==> src/rtl/uart_rx.sv <==
// 8N1 UART receiver: 2-flop synchroniser, mid-bit sampling, one recv_valid pulse per good frame.
// Optional macro UART_RX_FRAME_ERR_EN adds the frame_err pulse output.
module uart_rx #(
    parameter int unsigned CLK_FREQ = 100_000_000,
    parameter int unsigned BAUD     = 9600
) (
    input  logic       clk,
    input  logic       rst,
    input  logic       rx,
    output logic       recv_valid,
    output logic [7:0] recv_data
`ifdef UART_RX_FRAME_ERR_EN
    ,
    output logic       frame_err
`endif
);

    localparam int unsigned DIV   = CLK_FREQ / BAUD;
    localparam int unsigned HALF  = DIV / 2;
    localparam int unsigned CNT_W = ($clog2(DIV) > 14) ? $clog2(DIV) : 14;

    typedef enum logic [1:0] {IDLE, START, DATA, STOP} state_t;

    state_t             state, state_next;
    logic [1:0]         sync_ff;
    logic               rx_s;
    logic               rx_prev;
    logic [CNT_W-1:0]   baud_cnt;
    logic [2:0]         bit_cnt;
    logic [7:0]         shift_reg;
    logic               full_tick;
    logic               half_tick;
    logic               shift_en;
    logic               accept;

    assign rx_s      = sync_ff[1];
    assign full_tick = (baud_cnt == CNT_W'(DIV - 1));
    assign half_tick = (baud_cnt == CNT_W'(HALF - 1));

    always_comb begin
        state_next = state;
        shift_en   = 1'b0;
        accept     = 1'b0;
        unique case (state)
            IDLE: begin
                if (!rx_s && rx_prev)
                    state_next = START;
            end
            START: begin
                if (half_tick)
                    state_next = rx_s ? IDLE : DATA;
            end
            DATA: begin
                if (full_tick) begin
                    shift_en = 1'b1;
                    if (bit_cnt == 3'd7)
                        state_next = STOP;
                end
            end
            STOP: begin
                // Leaving mid stop bit lets a zero-gap next start edge be caught.
                if (full_tick) begin
                    state_next = IDLE;
                    accept     = rx_s;
                end
            end
            default: state_next = IDLE;
        endcase
    end

    always_ff @(posedge clk) begin
        if (rst) begin
            sync_ff    <= '1;
            rx_prev    <= 1'b1;
            state      <= IDLE;
            baud_cnt   <= '0;
            bit_cnt    <= '0;
            shift_reg  <= '0;
            recv_valid <= 1'b0;
            recv_data  <= '0;
        end else begin
            sync_ff    <= {sync_ff[0], rx};
            rx_prev    <= rx_s;
            state      <= state_next;
            recv_valid <= accept;
            if (accept)
                recv_data <= shift_reg;

            if (state_next != state || full_tick)
                baud_cnt <= '0;
            else
                baud_cnt <= baud_cnt + 1'b1;

            if (state_next != state)
                bit_cnt <= '0;
            else if (shift_en)
                bit_cnt <= bit_cnt + 1'b1;

            if (shift_en)
                shift_reg <= {rx_s, shift_reg[7:1]};
        end
    end

`ifdef UART_RX_FRAME_ERR_EN
    always_ff @(posedge clk) begin
        if (rst)
            frame_err <= 1'b0;
        else
            frame_err <= (state == STOP) && full_tick && !rx_s;
    end
`endif

endmodule

==> config.mk <==
export PLATFORM = asap7
export DESIGN_NAME = uart_rx
export DESIGN_NICKNAME = d
export VERILOG_FILES = /design/src/rtl/uart_rx.sv
export SDC_FILE = /design/constraint.sdc
export NUM_CORES = 1
export LEC_CHECK = 0
export ABC_AREA = 1
export BUFFER_PORTS_ARGS = -buffer_cell BUFx4_ASAP7_75t_R
export CAP_MARGIN = 20
export CORE_ASPECT_RATIO = 1.2
export CORE_MARGIN = 1.5
export CORE_UTILIZATION = 60
export CORNER = TC
export DETAILED_ROUTE_END_ITERATION = 8
export PLACE_DENSITY = 0.78
export SLEW_MARGIN = 20
export SYNTH_ARGS = -nofsm -noshare
export SYNTH_HDL_FRONTEND = slang
export SYNTH_SLANG_ARGS = --single-unit
export TNS_END_PERCENT = 10
==> constraint.sdc <==
# times in ps, capacitances in fF
create_clock -name clk -period 351 [get_ports clk]
set_input_delay 70.2 -clock clk [delete_from_list [all_inputs] [get_ports clk]]
set_output_delay 70.2 -clock clk [all_outputs]
set_load 0.5 [all_outputs]
==> results of run 1 <==
[cell type report]
| class | count | area (sq um) | area share, % |
|---|---|---|---|
| inverters | 40 | 1.90 | 5.64 |
| repair buffers | 19 | 1.88 | 5.60 |
| clock buffers | 6 | 0.569 | 1.69 |
| well taps | 56 | 1.63 | 4.86 |
| clock inverters | 2 | 0.175 | 0.521 |
| flip-flops and latches | 39 | 11.4 | 33.9 |
| multi-input cells | 138 | 16.1 | 47.8 |
[cell families (layout without fill, tap and decap cells)]
| kind of cell | Yosys count | after routing | share of synthesized area (%) |
|---|---|---|---|
| AOI/OAI and AO/OA | 35 | 35 | 12.6 |
| DFF | 39 | 39 | 37.8 |
| xor gates and xnor gates | 12 | 12 | 6.39 |
| buffers and inverters | 46 | 67 | 8.95 |
| and+or+nand+nor | 91 | 91 | 34.3 |
[placed cells by master, fill, tap and decap left out, types with 7 or more instances in the layout]
| cell | synthesis | routed |
|---|---|---|
| OA211x2 | 8 | 8 |
| AND3x1 | 7 | 7 |
| OA21x2 | 18 | 18 |
| NAND2x1 | 20 | 20 |
| NAND3x1 | 8 | 8 |
| BUFx4 | 0 | 11 |
| BUFx3 | 2 | 7 |
| NOR2x2 | 13 | 13 |
| DFFHQNx1 | 39 | 39 |
| NOR2x1 | 19 | 19 |
| INVx1 | 35 | 35 |
| XOR2x2 | 10 | 10 |
[through the flow]
step / utilization, % / std cells / setup WS [ps] / hold WS (ps)
after floorplan: - / 223 / 47.2 / 45.7
after global placement: 67.6 / 292 / 34.3 / 46.8
after detailed placement: 67.6 / 292 / 28.8 / 46.8
after CTS: 69.1 / 300 / 25.7 / 31.2
after global routing: 69.1 / 300 / 13.1 / 30.0
final: 69.1 / 300 / 25.3 / 32.2
[power breakdown]
group / switching, W / leakage, nW / internal [W]
Clock: 0.0000464 / 0.853 / 0.0000295
Sequential: 0.00000177 / 8.55 / 0.000132
Combinational: 0.00000831 / 22.7 / 0.00000654
Total: 0.0000565 / 32.1 / 0.000168
[worst paths after layout]
kind / start / cells after the start / slack, ps / end
worst max-delay path: baud_cnt[5] / 13 / 25 / baud_cnt[8]
worst min-delay path: rst / 2 / 32 / recv_valid
worst max register to register: baud_cnt[5] / 13 / 25 / baud_cnt[8]
worst min register to register: sync_ff[0] / 1 / 45 / sync_ff[1]
[metal layers]
metal	GRT usage, %	vias up
M5	1.39	0
M4	1.54	9
M6	0	0
M2	10.2	902
M7	0	-
M1	-	737
M3	12.6	46
==> results.json, run 1 <==
{
  "path_cells": "INVx5 -> NAND2x2 -> NOR2x2 -> NAND2x2 -> NOR2x2 -> INVx4 -> NAND2x2 -> NAND2x2 -> AOI21x1 -> AOI21x1 -> NAND3x2 -> BUFx3 -> NOR2x2",
  "cts_tree": "done",
  "synth_seq_area_share_pct": 37.8,
  "clock_latency_ps": 54,
  "drt_iter0_drc": 20,
  "synth_cell_types": 33,
  "diodes": 0,
  "routedWlPerCell_um": 1.33,
  "post_cts_resized": 0,
  "core_sq_um": 48.6,
  "fill_cells": 277,
  "synthCells": 223,
  "dieHeight_um": 10.8,
  "synth_top_cells_by_count": "DFFHQNx1 (39), INVx1 (35), NAND2x1 (20), NOR2x1 (19), OA21x2 (18)",
  "cpLargestDelayFamily": "simple AND/OR/NAND/NOR gates",
  "placement.cell_area_sq_um": 32.8,
  "crit_buf_inv": 3,
  "layout-area-overhead-vs-synth_pct": 11.5,
  "arrival_ps": 368,
  "holdCritPathClass": "in2reg",
  "cts_htree_levels": 2,
  "slew_headroom_pct": 63.2,
  "cts_sinks": 39,
  "hold_violations": 0,
  "hold_buffers": 0,
  "rsz0062_at_grt": "no",
  "cap_violations": 0,
  "ir_drop_mv": 1.88,
  "drc": 0,
  "crit_path_start_kind": "flop",
  "cts_buffers": 5,
  "synth_nets": 226,
  "firstDrtPassIters": 2,
  "synth_ff_type": "DFFHQNx1",
  "fin_skew_ps": 4.54,
  "max_freq_ghz": 3.07,
  "grt_usage_pct": 5.36,
  "grt_pass1_vias": 1682,
  "report.power.total_w": 0.000225,
  "root_buffer": "BUFx2",
  "gp_congestion": 0.522,
  "worstSetupEndpointType": "flop",
  "setup_tns_ps": 0,
  "synth_area_leader_cell": "DFFHQNx1",
  "synth.top_cell.area_share_pct": 37.8,
  "avgViaCountPerCell": 5.65,
  "setup_viol": 0,
  "nets": 246,
  "grt_pass1_wl_um": 705,
  "synth.area.top_cells": "DFFHQNx1 (38%), NOR2x2 (6.3%), OA21x2 (6.1%), NAND2x1 (5.8%), NOR2x1 (5.5%)",
  "synth-async-reset-ratio_pct": 0,
  "syn-cell-area_sq_um": 30.1,
  "stdcell_area_sq_um": 33.6,
  "cp.required_ps": 393,
  "postCtsSetupRepairBufs": 0,
  "cts_buffer_depth": 2,
  "p_per_area_nw_per_um2": 6690,
  "final_max_slew_viol_count": 0,
  "crit_path_max_fanout": 6,
  "cp_common_cell": "NAND2x2",
  "finalCritPeriodShare_pct": 92.8,
  "m3_length_um": 226,
  "status": "complete, no violations",
  "io_pins": 12,
  "largest_register_ff_count": 14,
  "power_leakage_nw": 32.1,
  "wl_m2_um": 150,
  "ys_ff_latch": 39,
  "via_count": 1694,
  "crit_type": "reg2reg",
  "drive_above_1_share_pct": 40.2,
  "clk_pin_slew_ps": 40,
  "avgSynthCellArea_sq_um": 0.135,
  "worst_path_max_delay_cell": "DFFHQNx1",
  "wirelength_um": 398,
  "yosysMostFrequentCell": "DFFHQNx1",
  "start_util_pct": 62.0,
  "dieArea_sq_um": 102,
  "hpwl_um": 316,
  "grt_overflow_total": 0,
  "slowest_delay_ps": 92,
  "grt_max_degree": 20,
  "m4WireLength_um": 14,
  "worstMarginPinSlew_ps": 118,
  "die_x_um": 9.47,
  "yosysWarnings": 1,
  "postRouteAntennaNets": 0,
  "fin_crit_ps": 326,
  "routed.top_layer": "M5",
  "rows": 28,
  "port_buffers": 11
}
Power figures use the tool's default switching activity.
==> inputs of run 2 (changes only) <==
BUFFER_PORTS_ARGS = default   (was -buffer_cell BUFx4_ASAP7_75t_R)
CORE_UTILIZATION = 62   (was 60)
DONT_BUFFER_PORTS = 1   (was default)
==> results.json, run 2 (same netlist as run 1, synthesis figures left out) <==
{
  "status": "complete, no violations",
  "cts_tree": "done",
  "fin_skew_ps": 5.73,
  "avgViaCountPerCell": 5.95,
  "worstMarginPinSlew_ps": 117,
  "holdCritPathClass": "in2reg",
  "p_per_area_nw_per_um2": 6910,
  "wl_m2_um": 162,
  "slew_headroom_pct": 63.5,
  "fin_cells": 286,
  "grt_max_degree": 20,
  "placement.cell_area_sq_um": 31.6,
  "multi_input_area_sq_um": 16.1,
  "crit_type": "reg2reg",
  "largest_register_ff_count": 14,
  "worstSetupEndpointType": "flop",
  "final_cell_mix": "DFFHQNx1 (39), INVx1 (35), NAND2x1 (20), NOR2x1 (19), OA21x2 (18)",
  "diodes": 0,
  "port_buffers": 0,
  "stdcell_area_sq_um": 32.4,
  "via_count": 1703,
  "setup_tns_ps": 0,
  "fin_crit_ps": 327,
  "postCtsSetupRepairBufs": 0,
  "setup_viol": 0,
  "arrival_ps": 378,
  "regArea_sq_um": 11.4,
  "dieHeight_um": 10.6,
  "grt_pass1_vias": 1739,
  "max_freq_ghz": 3.05,
  "combPwrFrac_pct": 6.2,
  "cts_buffers": 5,
  "drive_above_1_share_pct": 37.1,
  "clk_pin_slew_ps": 37,
  "hold_violations": 0,
  "rsz0062_at_grt": "no",
  "cts_buffer_depth": 2,
  "cap_violations": 0,
  "postRouteAntennaNets": 0,
  "crit_path_start_kind": "flop",
  "final_max_slew_viol_count": 0,
  "p_sw_w": 0.0000528,
  "power_frac_clock_pct": 33.9,
  "place_inst": 278,
  "die_x_um": 9.36,
  "wirelength_um": 415,
  "fill_cells": 244,
  "drt_iter0_drc": 21,
  "gp_congestion": 0.522,
  "io_pins": 12,
  "nets": 234,
  "hpwl_um": 333,
  "hold_buffers": 0,
  "m4WireLength_um": 16,
  "finalCritPeriodShare_pct": 93.3,
  "layout_commonest_cell": "DFFHQNx1",
  "m3_length_um": 227,
  "p_int_w": 0.000171,
  "start_util_pct": 65.4,
  "cts_htree_levels": 2,
  "cp.required_ps": 402,
  "power_leakage_nw": 29.8,
  "firstDrtPassIters": 2,
  "grt_pass1_wl_um": 727,
  "drc": 0,
  "grt_overflow_total": 0,
  "crit_path_max_fanout": 6,
  "pwr-share-seq_pct": 59.9,
  "routed.top_layer": "M5",
  "clock_latency_ps": 54,
  "cts_sinks": 39,
  "root_buffer": "BUFx2",
  "rows": 27,
  "ir_drop_mv": 1.43,
  "grt_usage_pct": 5.50,
  "core_sq_um": 46.1,
  "routedWlPerCell_um": 1.45,
  "layout-area-overhead-vs-synth_pct": 7.50,
  "dieArea_sq_um": 99.6,
  "switching_share_pct": 23.6,
  "post_cts_resized": 0
}
-- run 2: cell types whose count changed in the layout (fill, tap and decap cells not counted) --
cell    delta
BUFx4f     +1
BUFx3      -2
BUFx6f     +1
BUFx4     -11
INVx5      -1
-- run 2: area by class of cell --
cell class / instances / share of cell area [%]
clock buffer: 7 / 2.12
clock inverter: 1 / 0.225
inverter: 40 / 5.85
multi-input combinational: 138 / 49.6
sequential: 39 / 35.1
tap: 54 / 4.86
timing repair buffer: 7 / 2.25
-- run 2: final timing paths --
check	startpoint	endpoint	slack, ps	depth (start not counted)
worst min-delay path	rst	recv_valid	5	1
worst min register to register	sync_ff[0]	sync_ff[1]	45	1
worst max-delay path	baud_cnt[6]	baud_cnt[8]	24	9
worst max register to register	baud_cnt[6]	baud_cnt[8]	24	9
-- run 2: stage by stage --
step / hold slack (ps) / util [%] / setup slack (ps) / total power, W
2_1_floorplan: 45.7 / - / 47.2 / 0.000153
3_3_place_gp: 47.5 / 68.7 / 33.0 / 0.000154
3_5_place_dp: 46.9 / 68.7 / 28.3 / 0.000154
4_1_cts: 3.49 / 70.3 / 23.8 / 0.000225
5_1_grt: 1.40 / 70.3 / 14.3 / 0.000229
6_report: 4.75 / 70.3 / 23.6 / 0.000224
-- run 2: power groups by stage --
| stage | registers [W] | clock network [W] | logic (W) |
|---|---|---|---|
| after floorplan | 0.000140 | 0 | 0.0000129 |
| after global placement | 0.000140 | 0 | 0.0000139 |
| after detailed placement | 0.000140 | 0 | 0.0000140 |
| after CTS | 0.000134 | 0.0000768 | 0.0000141 |
| after global routing | 0.000134 | 0.0000799 | 0.0000146 |
| final | 0.000134 | 0.0000758 | 0.0000140 |
-- run 2: routing by layer --
layer	track usage [%]	vias to the layer above
M7	0	-
M6	0	0
M5	1.75	0
M4	1.59	10
M3	12.5	52
M2	10.6	928
M1	-	713
-- run 2: critical path: stages (launching register included) --
cell,delay [ps]
DFFHQNx1,89
AND2x4,32
AND3x2,32
AND3x4,29
NAND3x1,10
NAND2x1,18
OAI21x1,25
NAND3x2,42
BUFx6f,33
NOR2x2,11
